### src/rtl/fruit_lane_gen.sv
// fruit_lane_gen: round generator for the fruit-slicing game.
// Spawns up to three falling fruits per round, moves them down at a
// level-dependent speed, latches slices inside the hit window, then strobes
// chk until the control block completes its rs respawn handshake.
//
// Ports:
//   clk, rst_n          clock, asynchronous active-low reset
//   on                  game enable (0 = synchronous clear)
//   level[1:0]          current level (lane enables at spawn, speed per tick)
//   go                  game over, forces IDLE
//   rs1..rs3            respawn handshake from the control block
//   cut[2:0]            per-lane slice sensors (bit 0 = lane 1)
//   ac1..ac3, d1..d3    lane active / lane sliced flags for this round
//   chk                 round-check strobe
//   y1..y3[9:0]         fruit rows, 0 for inactive lanes
module fruit_lane_gen #(
  parameter int unsigned Y_MAX      = 479,
  parameter int unsigned HIT_LO     = 320,
  parameter int unsigned HIT_HI     = 440,
  parameter int unsigned TICK_DIV   = 416666,
  parameter logic [7:0]  LFSR_SEED  = 8'hA5,
  parameter int unsigned MAX_PULSES = 6
) (
  input  logic       clk,
  input  logic       rst_n,
  input  logic       on,
  input  logic [1:0] level,
  input  logic       go,
  input  logic       rs1,
  input  logic       rs2,
  input  logic       rs3,
  input  logic [2:0] cut,
  output logic       ac1,
  output logic       ac2,
  output logic       ac3,
  output logic       d1,
  output logic       d2,
  output logic       d3,
  output logic       chk,
  output logic [9:0] y1,
  output logic [9:0] y2,
  output logic [9:0] y3
);

  localparam int unsigned TW = $clog2(TICK_DIV);
  localparam int unsigned PW = $clog2(MAX_PULSES + 1);

  typedef enum logic [2:0] {
    S_IDLE,
    S_SPAWN,
    S_FALL,
    S_PULSE,
    S_LOW,
    S_EVAL
  } state_t;

  state_t          r_state;
  state_t          w_next;
  logic [7:0]      r_lfsr;
  logic [TW-1:0]   r_tick_cnt;
  logic [PW-1:0]   r_pulse_cnt;
  logic [1:0]      r_low_cnt;
  logic            r_rs_seen;
  logic [2:0]      r_ac;
  logic [2:0]      r_d;
  logic [9:0]      r_y [3];

  logic            w_tick;
  logic            w_rs_any;
  logic [2:0]      w_speed;
  logic [2:0]      w_spawn_ac;
  logic [2:0]      w_in_win;
  logic [2:0]      w_at_max;
  logic            w_all_bottom;
  logic [10:0]     w_sum    [3];
  logic [9:0]      w_y_next [3];

  assign w_tick   = (r_state == S_FALL) && (r_tick_cnt == TW'(TICK_DIV - 1));
  assign w_rs_any = rs1 | rs2 | rs3;
  assign w_speed  = {1'b0, level} + 3'd1;

  // Lane enables from the LFSR; an empty pattern always falls back to lane 1.
  always_comb begin
    w_spawn_ac = 3'b001;
    case (level)
      2'd0:    w_spawn_ac = 3'b001;
      2'd1:    w_spawn_ac = {1'b0, r_lfsr[1:0]};
      default: w_spawn_ac = r_lfsr[2:0];
    endcase
    if (w_spawn_ac == 3'b000) w_spawn_ac = 3'b001;
  end

  always_comb begin
    for (int unsigned i = 0; i < 3; i++) begin
      w_sum[i]    = {1'b0, r_y[i]} + {8'd0, w_speed};
      w_y_next[i] = (w_sum[i] > 11'(Y_MAX)) ? 10'(Y_MAX) : w_sum[i][9:0];
      w_in_win[i] = (r_y[i] >= 10'(HIT_LO)) && (r_y[i] <= 10'(HIT_HI));
      w_at_max[i] = (r_y[i] == 10'(Y_MAX));
    end
  end

  // Inactive lanes count as already at the bottom.
  assign w_all_bottom = &(~r_ac | w_at_max);

  always_ff @(posedge clk or negedge rst_n) begin
    if (!rst_n)   r_state <= S_IDLE;
    else if (!on) r_state <= S_IDLE;
    else          r_state <= w_next;
  end

  always_comb begin
    w_next = r_state;
    case (r_state)
      S_IDLE:  if (on && !go) w_next = S_SPAWN;
      S_SPAWN: w_next = S_FALL;
      S_FALL:  if (w_all_bottom) w_next = S_PULSE;
      S_PULSE: w_next = S_LOW;
      S_LOW:   if (r_low_cnt == 2'd2) w_next = S_EVAL;
      S_EVAL: begin
        if (r_rs_seen && !w_rs_any)                 w_next = S_SPAWN;
        else if (r_pulse_cnt == PW'(MAX_PULSES))    w_next = S_SPAWN;
        else                                        w_next = S_PULSE;
      end
      default: w_next = S_IDLE;
    endcase
    if (go) w_next = S_IDLE;
  end

  always_ff @(posedge clk or negedge rst_n) begin
    if (!rst_n) begin
      r_lfsr      <= LFSR_SEED;
      r_tick_cnt  <= '0;
      r_pulse_cnt <= '0;
      r_low_cnt   <= '0;
      r_rs_seen   <= 1'b0;
      r_ac        <= '0;
      r_d         <= '0;
      for (int unsigned i = 0; i < 3; i++) r_y[i] <= '0;
    end else if (!on) begin
      r_lfsr      <= LFSR_SEED;
      r_tick_cnt  <= '0;
      r_pulse_cnt <= '0;
      r_low_cnt   <= '0;
      r_rs_seen   <= 1'b0;
      r_ac        <= '0;
      r_d         <= '0;
      for (int unsigned i = 0; i < 3; i++) r_y[i] <= '0;
    end else begin
      r_lfsr <= {r_lfsr[6:0], r_lfsr[7] ^ r_lfsr[5] ^ r_lfsr[4] ^ r_lfsr[3]};

      // Held at zero outside FALL, so every FALL starts from a fresh count.
      if (r_state == S_FALL) r_tick_cnt <= w_tick ? '0 : r_tick_cnt + TW'(1);
      else                   r_tick_cnt <= '0;

      case (r_state)
        S_SPAWN: begin
          r_ac        <= w_spawn_ac;
          r_d         <= '0;
          r_pulse_cnt <= '0;
          r_rs_seen   <= 1'b0;
          for (int unsigned i = 0; i < 3; i++) r_y[i] <= '0;
        end
        S_FALL: begin
          for (int unsigned i = 0; i < 3; i++) begin
            if (r_ac[i]) begin
              if (w_tick) r_y[i] <= w_y_next[i];
              if (cut[i] && w_in_win[i]) r_d[i] <= 1'b1;
            end
          end
        end
        S_PULSE: begin
          r_pulse_cnt <= r_pulse_cnt + PW'(1);
          r_low_cnt   <= '0;
        end
        S_LOW: begin
          r_low_cnt <= r_low_cnt + 2'd1;
          if (w_rs_any) r_rs_seen <= 1'b1;
        end
        S_EVAL: begin
          if (w_rs_any) r_rs_seen <= 1'b1;
        end
        default: ;
      endcase
    end
  end

  assign {ac3, ac2, ac1} = r_ac;
  assign {d3, d2, d1}    = r_d;
  assign chk             = (r_state == S_PULSE);
  assign y1              = r_y[0];
  assign y2              = r_y[1];
  assign y3              = r_y[2];

endmodule

### config.mk
export PLATFORM = ihp-sg13g2
export DESIGN_NAME = fruit_lane_gen
export DESIGN_NICKNAME = d
export VERILOG_FILES = /design/src/rtl/fruit_lane_gen.sv
export SDC_FILE = /design/constraint.sdc
export NUM_CORES = 1
export LEC_CHECK = 0
export BUFFER_PORTS_ARGS = -buffer_cell sg13g2_buf_4
export CORE_ASPECT_RATIO = 0.8
export CORE_UTILIZATION = 30
export DETAILED_ROUTE_END_ITERATION = 12
export PLACE_DENSITY_LB_ADDON = 0.3
export SLEW_MARGIN = 20
export SYNTH_ARGS = -nofsm -noshare
export SYNTH_HDL_FRONTEND = slang
export SYNTH_SLANG_ARGS = --single-unit
### constraint.sdc
create_clock -name clk -period 1.9 [get_ports clk]
set_input_delay 0.285 -clock clk [delete_from_list [all_inputs] [get_ports clk]]
set_output_delay 0.285 -clock clk [all_outputs]
set_load 0.02 [all_outputs]
# Word level (Yosys, flattened, before mapping)
# Cells that the tools add are included.
[op_classes]
n_addsub = 7
n_lt_le_gt_ge = 9
eq_ne = 28
mux = 42
bitwise_logic = 7
n_reduce_logical = 24
[op_table]
columns = ["operator", "n"]
rows = [
  ["10-bit 2-to-1 mux", 9],
  ["30-bit one-hot mux with 2 select lines", 1],
  ["19-bit 2-to-1 mux", 3],
  ["10-bit by 3-bit adder with 11-bit output", 3],
  ["11-bit by 9-bit greater-than comparator with 1-bit output (second input constant)", 3],
  ["10-bit by 9-bit equality test with 1-bit output (second input constant)", 3],
  ["10-bit by 9-bit >= comparator with 1-bit output (second input constant)", 3],
  ["10-bit by 9-bit <= comparator with 1-bit output (second input constant)", 3],
  ["3-bit 2-to-1 mux", 10],
  ["30-bit 2-to-1 mux", 1],
  ["3-bit AND reduction", 8],
  ["19-bit by 1-bit adder with 19-bit output (second input constant)", 1],
  ["19-bit equality test (second input constant)", 1],
  ["3-bit one-hot mux with 2 select lines", 3],
  ["3-bit one-hot mux with 6 select lines", 1],
  ["3-bit by 2-bit inequality test with 1-bit output (second input constant)", 5],
  ["3-bit inequality test (second input constant)", 4],
  ["4-bit inequality test (second input constant)", 3],
  ["3-bit equality test (second input constant)", 3],
  ["1-bit logical AND", 9],
  ["3-bit by 1-bit inequality test with 1-bit output (second input constant)", 3],
  ["1-bit 2-to-1 mux", 8],
  ["8-bit 2-to-1 mux", 1],
  ["3-bit by 2-bit equality test with 1-bit output (second input constant)", 2],
  ["other kinds (19)", 26],
]
[word_totals]
regBits = 72
in_bits = 12
elab_cells = 130

# Longest topological paths before layout
# Gate-level depths: netlist of the first run.
[logic_depth]
ltp_word = 8
depth_mapped = 10
mapped_depth_nobuf = 6

# Worst setup path before layout of the first run
# Ideal clock, no wire load.
[synth_timing]
path_kind = "reg-to-reg"
startpoint = "register r_tick_cnt[0]"
endpoint = "register r_tick_cnt[18]"
arrival_time_ns = 1.236
required_time_ns = 1.780
setup_slack_ns = 0.544
stages_incl_launch_ff = 11
path_buffers = 4
cell_sequence = "dfrbpq_1 -> buf_8 -> and3_1 -> buf_8 -> and4_1 -> buf_8 -> and4_1 -> buf_8 -> nand4_1 -> xor2_1 -> nor2_2"
[synth_between]
elab_chain_cells = 5
elab_cells_between_ends = 6
cone_classes = "add/sub: 1; eq/ne: 1; mux: 3; reduce/logical: 1"
[synth_rtl]
columns = ["item", "line_no", "text"]
rows = [
  ["from (decl)", "60", "logic [TW-1:0] r_tick_cnt;"],
  ["from (signal assigned)", "152", "if (r_state == S_FALL) r_tick_cnt <= w_tick ? '0 : r_tick_cnt + TW'(1);"],
  ["branches (longest 2 deep; another with 19-bit by 1-bit adder with 19-bit output)", "n/a", ""],
  ["19-bit 2-to-1 mux (*) (2 in a row)", "152", ""],
  ["19-bit 2-to-1 mux (*)", "139", "end else if (!on) begin"],
]
# Mark *: on every way between the ends.
# A chain may end at the register's enable or synchronous reset.

# Final worst setup path of the first run
[layout_timing]
startpoint = "register r_state[2]"
endpoint = "register r_y, in the netlist y3[1]"
[layout_between]
elab_chain_cells = 4
elab_cells_between_ends = 9
cone_classes = "eq/ne: 5; mux: 2; reduce/logical: 2"
[layout_rtl]
columns = ["item", "line_no", "text"]
rows = [
  ["from (decl)", "57", "state_t r_state;"],
  ["from (signal assigned)", "108", "else r_state <= w_next;"],
  ["3-bit by 2-bit equality test with 1-bit output", "78, 155", ""],
  ["1-bit logical AND", "78", "assign w_tick = (r_state == S_FALL) && (r_tick_cnt == TW'(TICK_DIV - 1));"],
  ["3-bit inequality test (no line)", "n/a", ""],
  ["3-bit AND reduction (no line)", "n/a", ""],
  ["to (signal, indexed assignment)", "166", "if (w_tick) r_y[i] <= w_y_next[i];"],
  ["to (decl)", "66", "logic [9:0] r_y [3];"],
]
# Several ways; a longest one is shown, not always the timed one.

==> flow_metrics.env, run 1 <==
export IMPL_status="finished with violations"
export IMPL_violations="fanout limit"
export IMPL_yosysUniqueCellTypes=33
export IMPL_comb_power_share=0.032
export IMPL_switching_share=0.158
export IMPL_yosysWarnings=1
export IMPL_synth_top_area_cell="dfrbpq_1"
export IMPL_ys_seq_elements=69
export IMPL_drt_metal2_wl_um=7140
export IMPL_postCtsSetupBuffers=0
export IMPL_p_per_area_mw_per_mm2=466
export IMPL_critPathLaunchType="flip-flop"
export IMPL_worstPathArrival_ns=1.68
export IMPL_io_buffers=45
export IMPL_netlist_instances=481
export IMPL_core_region_area_mm2=0.0236
export IMPL_vias=3417
export IMPL_hold_path_class="in2reg"
export IMPL_p_seq_frac=0.509
export IMPL_power_switching_mw=0.623
export IMPL_internal_power_mw=3.31
export IMPL_ir_worst_vdd_mv=3.74
export IMPL_yosys_area_top_type_share=0.468
export IMPL_reg2reg_slack_ns=0.38
export IMPL_placed_cell_area_mm2=0.00763
export IMPL_drv_slew=0
export IMPL_whs_ns=0.169
export IMPL_seq_area_frac_synth=0.468
export IMPL_placementRows=36
export IMPL_post_route_util=0.358
export IMPL_power_frac_clock=0.459
export IMPL_vias_per_cell=6.35
export IMPL_tightestPinTransition_ns=0.394
export IMPL_rsz0062_at_grt="no"
export IMPL_num_antenna_cells=0
export IMPL_fanout_violations=1
export IMPL_cts_sinks=69
export IMPL_cp_end_kind="flip-flop"
export IMPL_stdcell_area_mm2=0.00844
export IMPL_drc=0
export IMPL_drtIter0Drc=217
export IMPL_tap_cells=0
export IMPL_initial_core_util=0.307
export IMPL_fmax_mhz=660
export IMPL_clk_pin_slew_ns=0.03
export IMPL_cts_hold_buf=0
export IMPL_ios=49
export IMPL_cts_htree_levels=4
export IMPL_cts_buffer_depth=2
export IMPL_worstPathRequired_ns=2.06
export IMPL_ant_nets=0
export IMPL_setup_violations=0
export IMPL_drv_cap=0
export IMPL_cts_buffers=17
export IMPL_grt_pass1_vias=3507
export IMPL_grt_max_degree=17
export IMPL_timing_setup_tns_ns=0
export IMPL_wl_um=14400
export IMPL_relSlewSlack=0.843
export IMPL_dr_wl_metal3_um=6970
export IMPL_syn_avg_cell_area_um2=15.0
export IMPL_antenna_found_initial=0
export IMPL_die_h_um=174
export IMPL_drt_pass1_iterations=4
export IMPL_p_leak_nw=991
export IMPL_skew_ns=0.00405
export IMPL_crit_path_max_fanout=8
export IMPL_grt_first_pass_wirelength_um=22900
export IMPL_yosys_top_cells_area="dfrbpq_1 (47%), nor2_1 (6.7%), o21ai_1 (6.7%)"
export IMPL_cts_tree="built"
export IMPL_fin_crit_sh=0.798
export IMPL_hold_viol=0
export IMPL_drive_gt1_frac=0.128
export IMPL_syn_area_mm2=0.00723
export IMPL_dpl_hpwl_um=11200
export IMPL_power_mw=3.93
export IMPL_worstSetupPathType="reg2reg"
export IMPL_route_metal4_wl_um=244
export IMPL_dieArea_mm2=0.0363
export IMPL_cts_resized=0
export IMPL_post_route_min_period_ns=1.52
export IMPL_grt_use_total=0.0551
export IMPL_insertion_delay_ns=0.30
export IMPL_grt_ovfl_total=0
export IMPL_fill_cells=1519
export IMPL_post_drt_wl_per_cell_um=26.7
export IMPL_globalplace_congestion=0.475
export IMPL_seqCellArea_mm2=0.00338
export IMPL_multi_input_area_mm2=0.00329
export IMPL_synthToLayoutAreaGrowth_pct=16.7
export IMPL_cts_root_buf="buf_8"
export IMPL_fin_nets=541
export IMPL_fp_dieW_um=209
[flip-flops by register name, summed over array words and instances (netlist names)]
name         cells
r_tick_cnt      19
y1               9
y2               9
y3               9
r_lfsr           8
r_ac             3
r_d              3
r_pulse_cnt      3
r_state          3
r_low_cnt        2
r_rs_seen        1
[layout make-up]
type,instances,share of cell area
Clock buffer,17,0.0888
Clock inverter,11,0.00709
Inverter,30,0.0193
Multi-Input combinational cell,346,0.389
Sequential cell,69,0.400
Tie cell,3,0.00258
Timing Repair Buffer,62,0.0924
[cells by family (layout without fill, tap and decap cells)]
logic type	Yosys count	in the layout	share of synthesized area
AND/OR/NAND/NOR	217	217	0.266
AO/OA/AOI/OAI	104	104	0.137
flip-flops	69	69	0.468
buffers and inverters	65	120	0.0770
XOR/XNOR	23	23	0.0462
multiplexers	2	2	0.00502
other	1	3	0.00100
[cell usage after synthesis]
cell and instances:
nor2_1 67, nand3b_1 2, a22oi_1 8, xor2_1 11, dfrbpq_1 69, buf_4 6
nand4_1 10, or4_1 1, and3_1 4, tielo 1, a21oi_2 1, nor3_1 9
nand3_1 27, nand2b_2 1, buf_8 5, nor2_2 1, a21oi_1 35, and2_1 18
buf_1 16, nand2_1 31, xnor2_1 12, nor4_1 4, and4_1 9, buf_2 8
mux2_1 2, nor2b_1 9, o21ai_1 53, nand2b_1 15, inv_1 30, a21o_1 6
a221oi_1 1, or2_1 7, nor4_2 2
[final timing paths]
check                                       start               endpoint  cells past startpoint
max in group asynchronous                   rst_n      y3[3]$_DFFE_PN0P_                      3
min                                            on    r_lfsr[4]$_DFF_PN0_                      2
max                        r_state[2]$_DFFE_PN0P_      y3[1]$_DFFE_PN0P_                      7
min reg2reg                   r_lfsr[6]$_DFF_PN0_    r_lfsr[7]$_DFF_PN1_                      1
max reg2reg                r_state[2]$_DFFE_PN0P_      y3[1]$_DFFE_PN0P_                      7
min in group asynchronous                   rst_n  r_rs_seen$_DFFE_PN0P_                      2
[metal layers]
layer   share of wire  global-route usage  up-vias
Metal5         0.0015            0.000294        -
Metal4          0.017            0.000835        2
Metal3           0.48              0.0978       54
Metal2           0.50               0.123     1591
Metal1              -                   -     1770
[critical path, cell delays in order (launching register included)]
cell and delay [ns]:
dfrbpq_1 0.20, nand2b_2 0.16, nor2_1 0.09, nand2_1 0.17, buf_1 0.20, o21ai_1 0.36
a21oi_1 0.09, o21ai_1 0.11
[placed cells by master, fill, tap and decap left out, types with 3 or more instances in the layout]
cell type  Yosys  routed
a21oi_1       35      35
nor3_1         9       9
nand2_1       31      31
nand2b_1      15      15
inv_1         30      41
buf_1         16      15
nand3_1       27      27
and2_1        18      18
and4_1         9       9
nor4_1         4       4
xnor2_1       12      12
a21o_1         6       6
a22oi_1        8       8
nor2b_1        9       9
tielo          1       3
nand4_1       10      10
xor2_1        11      11
and3_1         4       4
buf_4          6      45
or2_1          7       7
buf_16         0      16
o21ai_1       53      53
nor2_1        67      67
dfrbpq_1      69      69
[metrics by stage]
stage                     setup WS (ns)  std cells
after CTS                         0.351        538
after floorplan                   0.544        483
after global placement            0.420        510
after global routing              0.176        538
final                             0.385        538
after detailed placement          0.360        510
[power by group through the flow]
| stage | Combinational [mW] | Sequential (mW) | Clock [mW] |
|---|---|---|---|
| finish | 0.126 | 2.00 | 1.81 |
| detailed placement | 0.126 | 2.02 | 0 |
| CTS | 0.126 | 2.00 | 1.84 |
| floorplan | 0.0739 | 2.01 | 0 |
| global placement | 0.125 | 2.02 | 0 |
| global route | 0.140 | 2.00 | 1.89 |
No activity file was read; power rests on OpenSTA's default activity.
==> run 2: changes to the inputs <==
- clock period: 1.9 -> 1.3 ns (I/O delays scaled with it)
==> flow_metrics.env, run 2 (synthesis gave the netlist of run 1 again) <==
export IMPL_clk_pin_slew_ns=0.03
export IMPL_drt_pass1_iterations=4
export IMPL_grt_use_total=0.0593
export IMPL_switching_share=0.162
export IMPL_regMostFlops="r_tick_cnt"
export IMPL_drc=0
export IMPL_cts_sinks=69
export IMPL_antenna_found_initial=0
export IMPL_tightestPinTransition_ns=0.257
export IMPL_worstPathArrival_ns=1.42
export IMPL_mostFrequentLayoutCell="buf_1"
export IMPL_vias=3750
export IMPL_wl_um=15600
export IMPL_grt_pass1_vias=3832
export IMPL_worstPathRequired_ns=1.47
export IMPL_post_route_min_period_ns=1.25
export IMPL_fanout_violations=1
export IMPL_setup_violations=0
export IMPL_largest_reg_flops=19
export IMPL_dpl_hpwl_um=11900
export IMPL_reg2reg_to="y1[1]$_DFFE_PN0P_"
export IMPL_globalplace_congestion=0.472
export IMPL_ir_worst_vdd_mv=15.6
export IMPL_comb_power_share=0.036
export IMPL_insertion_delay_ns=0.30
export IMPL_hold_path_class="in2reg"
export IMPL_cts_buffers=17
export IMPL_io_buffers=45
export IMPL_p_seq_frac=0.505
export IMPL_reg2reg_slack_ns=0.05
export IMPL_skew_ns=0.00588
export IMPL_tap_cells=0
export IMPL_worstHoldPathCells=3
export IMPL_p_per_area_mw_per_mm2=636
export IMPL_fill_cells=1457
export IMPL_timing_setup_tns_ns=0
export IMPL_die_h_um=174
export IMPL_internal_power_mw=4.85
export IMPL_crit_slowest_cell="and4_1"
export IMPL_p_leak_nw=964
export IMPL_cts_buffer_depth=2
export IMPL_vias_per_cell=6.16
export IMPL_hold_viol=0
export IMPL_ios=49
export IMPL_worstHoldStart="go"
export IMPL_cts_htree_levels=4
export IMPL_grt_max_degree=17
export IMPL_drv_slew=0
export IMPL_worst_slack_ns=0.0479
export IMPL_worstSetupPathType="reg2reg"
export IMPL_reg2reg_from="r_tick_cnt[18]$_DFF_PN0_"
export IMPL_cts_tree="built"
export IMPL_ant_nets=0
export IMPL_r2r_cells=8
export IMPL_status="finished with violations"
export IMPL_power_frac_clock=0.459
export IMPL_dieArea_mm2=0.0363
export IMPL_fmax_mhz=799
export IMPL_critPathLaunchType="flip-flop"
export IMPL_drv_cap=0
export IMPL_crit_family="simple AND/OR/NAND/NOR gates"
export IMPL_fin_nets=612
export IMPL_fp_dieW_um=209
export IMPL_grt_first_pass_wirelength_um=24700
export IMPL_holdPathEnd="r_state[2]$_DFFE_PN0P_"
export IMPL_violations="fanout limit"
export IMPL_post_drt_wl_per_cell_um=25.6
export IMPL_final_cell_mix="buf_1 (70), nor2_1 (64), dfrbpq_1 (59)"
export IMPL_grt_ovfl_total=0
export IMPL_drive_gt1_frac=0.186
export IMPL_max_stage_delay_ns=0.21
export IMPL_placementRows=36
export IMPL_synthToLayoutAreaGrowth_pct=26.1
export IMPL_drtIter0Drc=196
export IMPL_crit_buf_inv=2
export IMPL_num_antenna_cells=0
export IMPL_core_region_area_mm2=0.0236
export IMPL_initial_core_util=0.307
export IMPL_cts_root_buf="buf_8"
export IMPL_power_switching_mw=0.942
export IMPL_relSlewSlack=0.898
export IMPL_pre_cts_ws_ns=-0.0667
export IMPL_crit_chain="buf_2, nand3b_1, nor4_2, and4_1, and2_2, buf_1, a21oi_1, o21ai_1"
export IMPL_crit_path_max_fanout=5
export IMPL_fin_crit_sh=0.963
export IMPL_cp_end_kind="flip-flop"
-- run 2: power by group through the flow --
stage | sequential, mW | clock [mW] | combinational, mW
finish | 2.93 | 2.66 | 0.210
floorplan | 2.94 | 0 | 0.108
global route | 2.93 | 2.80 | 0.234
detailed placement | 2.95 | 0 | 0.200
CTS | 2.92 | 2.69 | 0.201
global placement | 2.95 | 0 | 0.198
-- run 2: stage by stage --
step,instance area [µm²],power [mW],utilization,instances,hold slack (ns)
final,9120,5.80,0.387,609,0.139
after global routing,9120,5.96,0.387,609,0.101
after CTS,8890,5.82,0.377,592,0.120
after detailed placement,8060,3.15,0.342,562,0.220
after global placement,8060,3.15,0.342,562,0.218
after floorplan,7240,3.05,-,483,0.214
-- run 2: how the worst max path moves through the flow --
stage | depth (start not counted) | slack (ns) | to | from
CTS | 5 | 0.005 | chk | r_state[1]$_DFFE_PN0P_
detailed placement | 5 | -0.07 | y3[5]$_DFFE_PN0P_ | r_tick_cnt[16]$_DFF_PN0_
finish | 8 | 0.05 | y1[1]$_DFFE_PN0P_ | r_tick_cnt[18]$_DFF_PN0_
global route | 7 | -0.02 | y1[5]$_DFFE_PN0P_ | r_tick_cnt[18]$_DFF_PN0_
floorplan | 10 | -0.00005 | r_tick_cnt[18]$_DFF_PN0_ | r_tick_cnt[0]$_DFF_PN0_
global placement | 5 | -0.005 | y3[5]$_DFFE_PN0P_ | r_tick_cnt[16]$_DFF_PN0_
-- run 2: layout make-up --
cell class              instances  area [µm²]  share of cell area
flip-flops and latches         69        3400               0.373
multi-input cells             346        3360               0.369
repair buffers                133        1360               0.150
clock buffers                  17         749              0.0822
inverters                      30         165              0.0181
clock inverters                11        59.9             0.00656
tie cells                       3        21.8             0.00239
-- run 2: worst reg2reg max path, stage delays in order, from the launching register on --
cell      delay [ns]
dfrbpq_1        0.18
buf_2           0.08
nand3b_1        0.11
nor4_2          0.17
and4_1          0.21
and2_2          0.15
buf_1           0.08
a21oi_1         0.07
o21ai_1         0.09
-- run 2: timing repair --
item | CTS | global route
gates resized for setup | 2 | 33
hold buffers | 0 | 0
endpoints found under the setup margin | 19 | 42
setup buffers | 2 | 17
pin swaps | 1 | 17
-- run 2: layer usage --
layer,GRT usage,vias up,routed length [µm]
Metal1,-,1919,-
Metal2,0.135,1757,7930
Metal3,0.104,74,7390
Metal4,0,0,262
Metal5,0,-,0
==> run 3: changes to the inputs <==
- CELL_PAD_IN_SITES_DETAIL_PLACEMENT: default -> 0
- CELL_PAD_IN_SITES_GLOBAL_PLACEMENT: default -> 1
- TNS_END_PERCENT: default -> 50
==> flow_metrics.env, run 3 (synthesis gave the netlist of run 1 again) <==
export IMPL_status="finished with violations"
export IMPL_violations="fanout limit"
export IMPL_timing_setup_tns_ns=0
export IMPL_crit_chain="buf_1, and3_1, and4_1, and4_1, nand4_1, xor2_1, nor2_2"
export IMPL_placementRows=36
export IMPL_grt_max_degree=17
export IMPL_synthToLayoutAreaGrowth_pct=26.7
export IMPL_io_buffers=45
export IMPL_globalplace_congestion=0.465
export IMPL_hold_path_class="in2async"
export IMPL_cts_sinks=69
export IMPL_fin_crit_sh=0.976
export IMPL_drtIter0Drc=148
export IMPL_grt_ovfl_total=0
export IMPL_dr_wl_metal3_um=7870
export IMPL_worstSetupPathType="reg2reg"
export IMPL_crit_slowest_cell="dfrbpq_1"
export IMPL_critPathLaunchType="flip-flop"
export IMPL_cts_buffers=17
export IMPL_reg2reg_from="r_tick_cnt[2]$_DFF_PN0_"
export IMPL_drt_metal2_wl_um=7940
export IMPL_ant_nets=0
export IMPL_route_metal4_wl_um=252
export IMPL_crit_path_max_fanout=4
export IMPL_cts_buffer_depth=2
export IMPL_grt_pass1_vias=3840
export IMPL_post_route_util=0.388
export IMPL_skew_ns=0.00405
export IMPL_largest_reg_flops=19
export IMPL_tightestPinTransition_ns=0.283
export IMPL_insertion_delay_ns=0.30
export IMPL_stdcell_area_mm2=0.00916
export IMPL_reg2reg_to="r_tick_cnt[18]$_DFF_PN0_"
export IMPL_crit_top_cell="and4_1"
export IMPL_cts_htree_levels=4
export IMPL_core_region_area_mm2=0.0236
export IMPL_fmax_mhz=788
export IMPL_drt_pass1_iterations=4
export IMPL_ios=49
export IMPL_tap_cells=0
export IMPL_r2r_cells=7
export IMPL_reg2reg_slack_ns=0.03
export IMPL_grt_use_total=0.0607
export IMPL_antenna_found_initial=0
export IMPL_initial_core_util=0.307
export IMPL_worstPathArrival_ns=1.44
export IMPL_post_drt_wl_per_cell_um=25.9
export IMPL_fin_nets=624
export IMPL_cts_tree="built"
export IMPL_max_stage_delay_ns=0.19
export IMPL_regMostFlops="r_tick_cnt"
export IMPL_fp_dieW_um=209
export IMPL_post_route_min_period_ns=1.27
export IMPL_grt_first_pass_wirelength_um=25100
export IMPL_placed_cell_area_mm2=0.00819
export IMPL_wl_um=16100
export IMPL_crit_buf_inv=1
export IMPL_hold_viol=0
export IMPL_setup_violations=0
export IMPL_drc=0
export IMPL_vias_per_cell=5.96
export IMPL_cp_end_kind="flip-flop"
export IMPL_rsz0062_at_grt="yes"
export IMPL_cts_root_buf="buf_8"
export IMPL_mostFrequentLayoutCell="buf_1"
export IMPL_clk_pin_slew_ns=0.03
export IMPL_drv_slew=0
export IMPL_crit_family="simple AND/OR/NAND/NOR gates"
export IMPL_dieArea_mm2=0.0363
export IMPL_fill_cells=1509
export IMPL_drv_cap=0
export IMPL_fanout_violations=1
export IMPL_p_per_area_mw_per_mm2=635
export IMPL_dpl_hpwl_um=12300
export IMPL_final_cell_mix="buf_1 (86), nor2_1 (65), dfrbpq_1 (64)"
export IMPL_num_antenna_cells=0
export IMPL_relSlewSlack=0.887
export IMPL_worstPathRequired_ns=1.48
export IMPL_vias=3700
export IMPL_p_leak_nw=949
export IMPL_drive_gt1_frac=0.158
export IMPL_ir_worst_vdd_mv=29.7
export IMPL_die_h_um=174
run 3: changes by cell type in the layout (fill, tap and decap cells not counted), moves of 2 or more:
| cell | delta |
|---|---|
| dfrbpq_1 | +5 |
| buf_1 | +16 |
| buf_4 | -2 |
| dfrbpq_2 | -5 |
| buf_2 | -2 |
run 3: worst max-delay path by stage:
stage	end	cells after the start	slack [ns]	start
final	r_tick_cnt[18]$_DFF_PN0_	7	0.03	r_tick_cnt[2]$_DFF_PN0_
after global routing	y2[4]$_DFFE_PN0P_	7	-0.07	r_tick_cnt[18]$_DFF_PN0_
after CTS	y1[5]$_DFFE_PN0P_	6	-0.009	r_tick_cnt[1]$_DFF_PN0_
after detailed placement	r_tick_cnt[3]$_DFF_PN0_	6	-0.05	r_tick_cnt[11]$_DFF_PN0_
after global placement	y1[0]$_DFFE_PN0P_	7	-0.02	r_state[0]$_DFFE_PN0P_
after floorplan	r_tick_cnt[18]$_DFF_PN0_	10	-0.00005	r_tick_cnt[0]$_DFF_PN0_
run 3: area by class of cell:
cell class / instances / area, µm² / share of cell area
Tie cell: 3 / 21.8 / 0.00238
Multi-Input combinational cell: 346 / 3340 / 0.365
Sequential cell: 69 / 3390 / 0.370
Inverter: 30 / 165 / 0.0180
Clock buffer: 17 / 749 / 0.0818
Clock inverter: 11 / 59.9 / 0.00654
Timing Repair Buffer: 145 / 1430 / 0.156
run 3: layer usage:
metal	part of all wire	vias up	GRT usage
Metal1	-	1939	-
Metal2	0.49	1693	0.134
Metal3	0.49	68	0.110
Metal4	0.016	0	0
Metal5	0	-	0
run 3: repair_timing:
item / in CTS / in global routing
hold buffers: 0 / 0
setup buffers: 2 / 9
pin swaps: 1 / 8
setup endpoints to repair: 18 / 39
gates resized for setup: 3 / 18
run 3: metrics by stage:
step	hold slack, ns	std cells	total power, mW	setup slack [ns]
4_1_cts	0.115	612	5.85	-0.00925
2_1_floorplan	0.214	483	3.05	-0.0000502
5_1_grt	0.103	621	5.98	-0.0664
3_3_place_gp	0.217	582	3.16	-0.0189
3_5_place_dp	0.229	582	3.16	-0.0480
6_report	0.113	621	5.82	0.0315
run 3: power by group:
group | internal, mW | switching, mW | total [mW]
clock network | 1.87 | 0.808 | 2.67
logic | 0.0882 | 0.131 | 0.219
registers | 2.91 | 0.0157 | 2.92
